### config.mk
export PLATFORM = ihp-sg13g2
export DESIGN_NAME = pipe_sched
export DESIGN_NICKNAME = d
export VERILOG_FILES = /design/src/rtl/pipe_sched.sv
export SDC_FILE = /design/constraint.sdc
export NUM_CORES = 1
export LEC_CHECK = 0
export BUFFER_PORTS_ARGS = -buffer_cell sg13g2_buf_2
export CORE_MARGIN = 22
export CORE_UTILIZATION = 25
export DETAILED_ROUTE_END_ITERATION = 7
export HOLD_SLACK_MARGIN = 0.06
export PLACE_DENSITY_LB_ADDON = 0.05
export SETUP_SLACK_MARGIN = 0.2
export SLEW_MARGIN = 20
export SYNTH_ARGS = -nofsm -noshare
export SYNTH_HDL_FRONTEND = slang
export SYNTH_SLANG_ARGS = --single-unit
### constraint.sdc
create_clock -name clk -period 2.1 [get_ports clk]
set_input_delay 0.21 -clock clk [delete_from_list [all_inputs] [get_ports clk]]
set_output_delay 0.21 -clock clk [all_outputs]
set_load 0.005 [all_outputs]
### src/rtl/pipe_sched.sv
// Round-robin issue controller feeding a shared 3-stage
// pipeline that computes f = ((a+b) + (c-d)) * d mod 2^N.
module pipe_sched #(
  parameter int N    = 10,
  parameter int REQS = 4,
  parameter int TW   = 2
) (
  input  logic              clk,
  input  logic              rst,
  input  logic [REQS-1:0]   req,
  input  logic [REQS*N-1:0] a_bus,
  input  logic [REQS*N-1:0] b_bus,
  input  logic [REQS*N-1:0] c_bus,
  input  logic [REQS*N-1:0] d_bus,
  output logic [REQS-1:0]   gnt,
  output logic [N-1:0]      f,
  output logic [TW-1:0]     out_tag,
  output logic              out_valid,
  input  logic              out_ready,
  output logic [1:0]        inflight
);

  logic [TW-1:0] ptr_q, ptr_d;
  logic [TW-1:0] win;
  logic          found;
  logic          stall;
  logic          issue;

  logic [N-1:0]  a_w, b_w, c_w, d_w;
  logic [N-1:0]  x1_q, x2_q, d1_q;
  logic [N-1:0]  x1_d, x2_d;
  logic [TW-1:0] t1_q;
  logic          v1_q;
  logic [N-1:0]  x3_q, d2_q, x3_d;
  logic [TW-1:0] t2_q;
  logic          v2_q;
  logic [N-1:0]  f_q, f_d;
  logic [TW-1:0] tag_q;
  logic          ov_q;
  logic [1:0]    infl_q, infl_d;

  assign stall = ov_q & ~out_ready;

  // First set request at or above ptr, wrapping around.
  always_comb begin
    logic [TW-1:0] idx;
    idx   = '0;
    found = 1'b0;
    win   = '0;
    for (int k = 0; k < REQS; k++) begin
      idx = ptr_q + TW'(k);
      if (!found && req[idx]) begin
        found = 1'b1;
        win   = idx;
      end
    end
  end

  always_comb begin
    gnt = '0;
    if (found && !stall && !rst)
      gnt[win] = 1'b1;
  end

  assign issue = |gnt;
  assign ptr_d = issue ? win + TW'(1) : ptr_q;

  assign a_w = a_bus[win*N +: N];
  assign b_w = b_bus[win*N +: N];
  assign c_w = c_bus[win*N +: N];
  assign d_w = d_bus[win*N +: N];

  assign x1_d = a_w + b_w;
  assign x2_d = c_w - d_w;
  assign x3_d = x1_q + x2_q;
  assign f_d  = x3_q * d2_q;

  // A stall freezes every valid bit, so occupancy holds too.
  assign infl_d = stall ? infl_q
                : {1'b0, issue} + {1'b0, v1_q} + {1'b0, v2_q};

  always_ff @(posedge clk or posedge rst) begin
    if (rst) begin
      ptr_q  <= '0;
      x1_q   <= '0;
      x2_q   <= '0;
      d1_q   <= '0;
      t1_q   <= '0;
      v1_q   <= 1'b0;
      x3_q   <= '0;
      d2_q   <= '0;
      t2_q   <= '0;
      v2_q   <= 1'b0;
      f_q    <= '0;
      tag_q  <= '0;
      ov_q   <= 1'b0;
      infl_q <= '0;
    end else begin
      ptr_q  <= ptr_d;
      infl_q <= infl_d;
      if (!stall) begin
        v1_q <= issue;
        if (issue) begin
          x1_q <= x1_d;
          x2_q <= x2_d;
          d1_q <= d_w;
          t1_q <= win;
        end
        x3_q  <= x3_d;
        d2_q  <= d1_q;
        t2_q  <= t1_q;
        v2_q  <= v1_q;
        f_q   <= f_d;
        tag_q <= t2_q;
        ov_q  <= v2_q;
      end
    end
  end

  assign f         = f_q;
  assign out_tag   = tag_q;
  assign out_valid = ov_q;
  assign inflight  = infl_q;

endmodule
==> qor_table.md, run 1 <==
| Group | Parameter | Value |
|---|---|---|
| global routing | Overall global routing resource usage | 5.91% |
| finish | FILL cells | 3144 |
| critical path | FF-to-FF End | x2_q[9] |
| clock network | CTS Root Buffer Type | sg13g2_buf_8 |
| routing | Number of vias per cell | 5.23 |
| finish | Proportion of layout cells with a drive suffix above 1 | 25.0% |
| sta | Post-Route Hold Slack | 0.233 ns |
| run | Count of maximum capacitance violations | 0 |
| routing | DRC Markers | 0 |
| sta | Worst-case setup margin in the final layout | -0.104 ns |
| critical path | Stage delay of the slowest cell on the critical path | 0.22 ns |
| global routing | Largest net degree at the start of global routing | 17 |
| floorplan | Vertical die dimension | 262 µm |
| run status | Run status | complete, but fails checks |
| critical path | CP max stage cell | sg13g2_mux4_1 |
| critical path | Worst path bufs/invs | 3 |
| routing | Post-DRT Antenna Nets | 0 |
| sta | Final Setup Violations | 10 |
| clock network | Later-pin clock latency in the skew report | 0.30 ns |
| finish | Ant. Diodes | 0 |
| routing | Pre-Repair DR Iteration Count | 4 |
| critical path | Stages on worst setup path | 15 |
| routing | Iteration-0 DRC Markers | 222 |
| floorplan | Tapcells | 0 |
| worst hold path | Type of the worst min-delay path | in -> reg |
| worst hold path | Hold Path Stages | 3 |
| finish | Relative area change from synthesis to final layout | 42.0% |
| placed design | Last weighted congestion value of the routability-driven placer | 0.603 |
| logic synthesis | Synthesized net count | 918 |
| sta | Period utilisation layout | 105% |
| critical path | Maximum fanout count along the critical path | 8 |
| logic synthesis | Portion of the post-synthesis area used by sequential elements | 30.2% |
| logic synthesis | Number of distinct library cells after synthesis | 35 |
| placed design | Detailed-placement wirelength estimate | 25.4 mm |
| logic synthesis | Instance count of the mapped netlist | 751 |
| critical path | Gate family responsible for the most delay along the worst path | compound AO/OA/AOI/OAI gates |
| global routing | Sum of overflow across all layers after global routing | 0 |
| clock network | Number of hold buffers added after CTS | 0 |
| clock network | Maximum level of the CTS H-tree | 4 |
| sta | Max transition margin | 87.5% |
| critical path | Type of origin of the critical path | flop |
| global routing | Wire length of the first global-routing pass | 47.1 mm |
| global routing | Vias in the first global route | 7271 |
| placed design | Pre-CTS WS | -0.258 ns |
| sta | Final slew viol count | 0 |
| floorplan | Area inside the core boundary | 0.0468 mm² |
| critical path | Classification of the worst setup path | reg -> reg |
| critical path | CP Cell Sequence | mux2_1 > a221oi_1 > buf_8 > buf_16 > mux4_1 > nand2b_2 > a221oi_1 > nor4_2 > buf_8 > nand4_1 > nand4_1 > o21ai_1 > o21ai_1 > xnor2_1 > o21ai_1 |
| critical path | Launch instance of the worst register-to-register path | ptr_q[1] |
| critical path | Dominant cell type by count on the critical path | sg13g2_o21ai_1 |
| critical path | Path depth of the worst reg2reg path | 15 |
| routing | Detailed Route WL | 30.3 mm |
| logic synthesis | Commonest cells in the netlist | sg13g2_nand2_1 (127), sg13g2_xnor2_1 (105), sg13g2_o21ai_1 (80), sg13g2_dfrbpq_1 (73), sg13g2_nor2_1 (43) |
| clock network | Clock slew seen by the registers of the worst setup and hold paths | 0.03 ns |
| logic synthesis | Netlist Area Pre-Place | 0.0119 mm² |
| global routing | Initial antenna violation count | 0 |
| clock network | CTS tree | done |
| finish | Number of nets at the end of the flow | 1416 |
| clock network | Maximum clock insertion buffer count | 2 |
| run status | Violated checks | fanout limit, setup timing |
| critical path | Register-to-register path setup slack | -0.10 ns |
| sta | Setup repair after global routing missed its margin | yes |
| floorplan | Horiz. Die Dim | 262 µm |
| logic synthesis | Most common cell in the netlist | sg13g2_nand2_1 |
| clock network | CTS Sinks | 73 |
| sta | Max Freq | 0.454 GHz |
| routing | Wire length per cell | 24.1 µm |
| sta | Clock skew | 0.0119 ns |
| clock network | TritonCTS Buffers | 17 |
| logic synthesis | Largest area contributor in the synthesized netlist | sg13g2_dfrbpq_1 |
| logic synthesis | Share of the synthesized area in the top cell type | 30.2% |
| sta | Final count of hold timing violations | 0 |
| logic synthesis | Ys Warns | 1 |
| sta | Min Tclk post-route | 2.20 ns |
| placed design | Number of input and output port buffers inserted | 185 |
| floorplan | Total Die Area | 0.0685 mm² |
| logic synthesis | Main flop type after synthesis | sg13g2_dfrbpq_1 |
| sta | Slew at the pin with the worst max-slew slack | 0.314 ns |
| worst hold path | Hold_sp | out_ready |
| critical path | Endpoint kind of the worst setup timing path | flop |
| worst hold path | Worst Hold Endpoint | v1_q |
| floorplan | Row cnt | 57 |
| critical path | Data required time at the worst endpoint | 2.27 ns |
| logic synthesis | Average footprint of a synthesized cell | 15.8 µm² |
| logic synthesis | Top post-synthesis cells by area | sg13g2_dfrbpq_1 (30%), sg13g2_mux4_1 (13%), sg13g2_xnor2_1 (13%) |
| critical path | Arrival time at the worst endpoint | 2.37 ns |
| floorplan | I/O pin cnt | 186 |
| floorplan | Initial standard-cell utilization of the core | 25.3% |
| logic synthesis | Total of flip-flops plus latches after synthesis | 73 |
| routing | Vias after detailed routing | 6553 |
| sta | Pins over their fanout limit | 1 |
## timing repair
action / 4_1_cts / 5_1_grt
setup buffers: 53 / 38
gates resized for setup: 46 / 40
setup endpoints to repair: 23 / 27
pin swaps: 55 / 55
## layout make-up
type / instances / area (µm²) / area share, %
clock buffer: 17 / 749 / 4.45
multi-input combinational: 604 / 7580 / 45.0
inverter: 25 / 138 / 0.819
timing repair buffer: 528 / 4740 / 28.1
clock inverter: 7 / 38.1 / 0.226
sequential: 73 / 3600 / 21.4
## cells in the final DEF (no fill, tap or decap), drive strengths merged, types with 11 or more instances in the layout
| master | netlist | routed |
|---|---|---|
| nor3 | 11 | 11 |
| or2 | 13 | 13 |
| mux2 | 22 | 22 |
| and2 | 12 | 12 |
| a21oi | 31 | 31 |
| mux4 | 41 | 41 |
| nand3 | 13 | 13 |
| dfrbpq | 73 | 73 |
| xor2 | 27 | 27 |
| nand2b | 13 | 13 |
| nor2b | 12 | 12 |
| a22oi | 12 | 12 |
| nand2 | 127 | 127 |
| xnor2 | 105 | 105 |
| buf | 49 | 545 |
| nor2 | 43 | 43 |
| inv | 25 | 32 |
| o21ai | 80 | 80 |
## stage by stage
| step | setup TNS (ns) | util, % | cells | instance area [µm²] |
|---|---|---|---|---|
| 2_1_floorplan | 0 | - | 751 | 11900 |
| 3_3_place_gp | -1.68 | 32.0 | 1139 | 15000 |
| 3_5_place_dp | -1.83 | 32.0 | 1139 | 15000 |
| 4_1_cts | -1.20 | 35.0 | 1216 | 16400 |
| 5_1_grt | -3.23 | 35.9 | 1254 | 16800 |
| 6_report | -0.591 | 35.9 | 1254 | 16800 |
## logic make-up after synthesis
logic type / synth area share (%)
AOI/OAI and AO/OA: 11.8
xor gates and xnor gates: 16.2
buffers and inverters: 6.69
DFF: 30.2
muxes: 16.5
and+or+nand+nor: 18.6
## flip-flops by register name, indices dropped and copies added (netlist names), 2 cells and up
name / cells
f: 10
inflight: 2
x2_q: 10
d2_q: 10
ptr_q: 2
out_tag: 2
d1_q: 10
t2_q: 2
x3_q: 10
x1_q: 10
t1_q: 2
## metal layers
metal	vias to the layer above	global-route usage [%]	wire, µm
Metal1	3700	-	-
Metal2	2823	13.3	15500
Metal3	28	10.6	14800
Metal4	2	0	78
Metal5	-	0	3
## worst max path at each step
stage	from	end	slack, ns
global placement	req[0]	x2_q[9]	-0.28
CTS	ptr_q[1]	x2_q[9]	-0.18
global route	ptr_q[1]	x2_q[9]	-0.33
floorplan	ptr_q[1]	x2_q[9]	0.03
finish	ptr_q[1]	x2_q[9]	-0.10
detailed placement	req[0]	x2_q[9]	-0.26
## tightest hold or removal path: cells and delay by family
| kind | cells | cell delay (ns) |
|---|---|---|
| compound gates | 1 | 0.14 |
| simple gates | 1 | 0.09 |
| buf+inv | 1 | 0.06 |
Power of run 1 is not shown: default switching activity piles up to over one toggle a cycle in this logic, so the estimate is an artifact.
==> run 2: changes to the inputs <==
--- a/config.mk
+++ b/config.mk
@@ -6,6 +6,7 @@
 export NUM_CORES = 1
 export LEC_CHECK = 0
 export BUFFER_PORTS_ARGS = -buffer_cell sg13g2_buf_2
+export CORE_ASPECT_RATIO = 0.6
 export CORE_MARGIN = 22
 export CORE_UTILIZATION = 25
 export DETAILED_ROUTE_END_ITERATION = 7
==> run 2 against run 1 <==
The flow still finishes with violations (fanout limit, setup timing). Die area increased by 0.92%. Sequential share of layout area is 0.16 points higher. Largest cell class unchanged. Worst hold slack gained 0.052 ns.
==> qor_table.md, run 2 (synthesized netlist as in run 1, its figures left out) <==
| Group | Parameter | Value |
|---|---|---|
| global routing | Wire length of the first global-routing pass | 49.6 mm |
| floorplan | Tapcells | 0 |
| clock network | Maximum level of the CTS H-tree | 4 |
| sta | Setup tns final | -1.62 ns |
| sta | Min Tclk post-route | 2.37 ns |
| clock network | CTS Sinks | 73 |
| sta | Post-Route Hold Slack | 0.285 ns |
| critical path | Arrival time at the worst endpoint | 2.46 ns |
| floorplan | Total Die Area | 0.0692 mm² |
| placed design | Instance count after placement with tap cells included | 1140 |
| critical path | Type of origin of the critical path | flop |
| sta | Setup repair after global routing missed its margin | yes |
| clock network | Clock slew seen by the registers of the worst setup and hold paths | 0.02 ns |
| finish | Ant. Diodes | 0 |
| critical path | Data required time at the worst endpoint | 2.19 ns |
| sta | Final Setup Violations | 12 |
| routing | Detailed Route WL | 32.6 mm |
| finish | Number of nets at the end of the flow | 1406 |
| global routing | Sum of overflow across all layers after global routing | 0 |
| global routing | Vias in the first global route | 7357 |
| placed design | Detailed-placement wirelength estimate | 27.3 mm |
| routing | Pre-Repair DR Iteration Count | 4 |
| finish | FILL cells | 3100 |
| routing | Iteration-0 DRC Markers | 141 |
| clock network | Later-pin clock latency in the skew report | 0.22 ns |
| critical path | Launch instance of the worst register-to-register path | ptr_q[1] |
| finish | Count of non-filler cells in the finished layout | 1244 |
| sta | Final count of hold timing violations | 0 |
| floorplan | Horiz. Die Dim | 325 µm |
| critical path | Path depth of the worst reg2reg path | 22 |
| finish | Most frequent cells in the layout | sg13g2_buf_1 (265), sg13g2_buf_2 (234), sg13g2_nand2_1 (121), sg13g2_xnor2_1 (105), sg13g2_o21ai_1 (80) |
| finish | Seq. cell area | 0.00359 mm² |
| sta | Slew at the pin with the worst max-slew slack | 0.423 ns |
| critical path | Crit path launch | ptr_q[1] |
| sta | Max transition margin | 83.1% |
| worst hold path | Type of the worst min-delay path | reg -> reg |
| placed design | Placed cell area | 0.0149 mm² |
| run status | Run status | complete, but fails checks |
| run status | Violated checks | fanout limit, setup timing |
| sta | Pins over their fanout limit | 1 |
| sta | Max Freq | 0.422 GHz |
| routing | DRC Markers | 0 |
| routing | Post-DRT Antenna Nets | 0 |
| placed design | Number of input and output port buffers inserted | 185 |
| worst hold path | Hold Path Stages | 2 |
| finish | Commonest non-fill, non-tap cell in the layout | sg13g2_buf_1 |
| floorplan | Vertical die dimension | 213 µm |
| critical path | Maximum fanout count along the critical path | 4 |
| sta | Worst-case setup margin in the final layout | -0.268 ns |
| finish | Final instance area | 0.0167 mm² |
| sta | Clock skew | 0.00885 ns |
| floorplan | I/O pin cnt | 186 |
| floorplan | Initial standard-cell utilization of the core | 25.4% |
| worst hold path | Hold_sp | f[6] |
| floorplan | Area inside the core boundary | 0.0467 mm² |
| critical path | Endpoint kind of the worst setup timing path | flop |
| floorplan | Row cnt | 44 |
| finish | Relative area change from synthesis to final layout | 40.8% |
| finish | Proportion of layout cells with a drive suffix above 1 | 25.4% |
| sta | Final slew viol count | 0 |
| global routing | Initial antenna violation count | 0 |
| clock network | Maximum clock insertion buffer count | 2 |
| sta | Period utilisation layout | 113% |
| clock network | CTS tree | done |
| routing | Vias after detailed routing | 6641 |
| finish | Area of the multi-input gates | 0.00763 mm² |
| run | Count of maximum capacitance violations | 0 |
| routing | Number of vias per cell | 5.34 |
| global routing | Overall global routing resource usage | 6.19% |
| clock network | TritonCTS Buffers | 17 |
| clock network | CTS Root Buffer Type | sg13g2_buf_16 |
| placed design | Last weighted congestion value of the routability-driven placer | 0.518 |
| routing | Wire length per cell | 26.2 µm |
| global routing | Largest net degree at the start of global routing | 17 |
| critical path | Classification of the worst setup path | reg -> reg |
[run 2: worst max-delay path, cell delays in order (launching register included)]
cell and delay (ns):
sg13g2_dfrbpq_2 0.19, sg13g2_mux2_1 0.15, sg13g2_a221oi_1 0.22, sg13g2_buf_8 0.16, sg13g2_buf_16 0.08, sg13g2_mux4_1 0.22, sg13g2_a22oi_1 0.12, sg13g2_buf_1 0.10
sg13g2_buf_1 0.07, sg13g2_buf_2 0.08, sg13g2_buf_2 0.06, sg13g2_buf_2 0.07, sg13g2_buf_2 0.07, sg13g2_buf_2 0.07, sg13g2_buf_2 0.07, sg13g2_buf_1 0.06
sg13g2_buf_1 0.07, sg13g2_buf_1 0.07, sg13g2_buf_2 0.07, sg13g2_nor2_2 0.03, sg13g2_xnor2_1 0.09, sg13g2_nor2_1 0.08, sg13g2_a21oi_1 0.04
[run 2: timing repair]
action,CTS,global route
pin swaps,42,46
hold buffers,0,0
endpoints found under the setup margin,21,26
setup buffers,53,27
resized for setup,35,49
[run 2: path summary, 6_finish.rpt]
kind	to	slack (ns)
setup reg to reg	x1_q[2]	-0.27
hold reg to reg	f[6]	0.28
hold / removal	f[6]	0.28
max in group asynchronous	f[8]	1.30
min in group asynchronous	x1_q[9]	0.44
setup / recovery	x1_q[2]	-0.27
[run 2: layer usage]
| metal | vias up | wire length (µm) | part of all wire (%) | track usage [%] |
|---|---|---|---|---|
| Metal4 | 0 | 85 | 0.26 | 0 |
| Metal2 | 2940 | 16600 | 51 | 13.4 |
| Metal5 | - | 0 | 0 | 0 |
| Metal1 | 3673 | - | - | - |
| Metal3 | 28 | 15900 | 49 | 11.5 |
[run 2: layout make-up]
cell class | instances | share of cell area (%)
clock buffer | 17 | 4.62
multi-input combinational | 604 | 45.7
clock inverter | 7 | 0.228
timing repair buffer | 518 | 27.1
inverter | 25 | 0.815
sequential | 73 | 21.5
[run 2: metrics by stage]
stage | setup slack (ns) | util, %
2_1_floorplan | 0.0294 | -
3_3_place_gp | -0.324 | 32.0
3_5_place_dp | -0.312 | 32.0
4_1_cts | -0.247 | 34.9
5_1_grt | -0.414 | 35.7
6_report | -0.268 | 35.7
Power of run 2 is left out for the same reason.
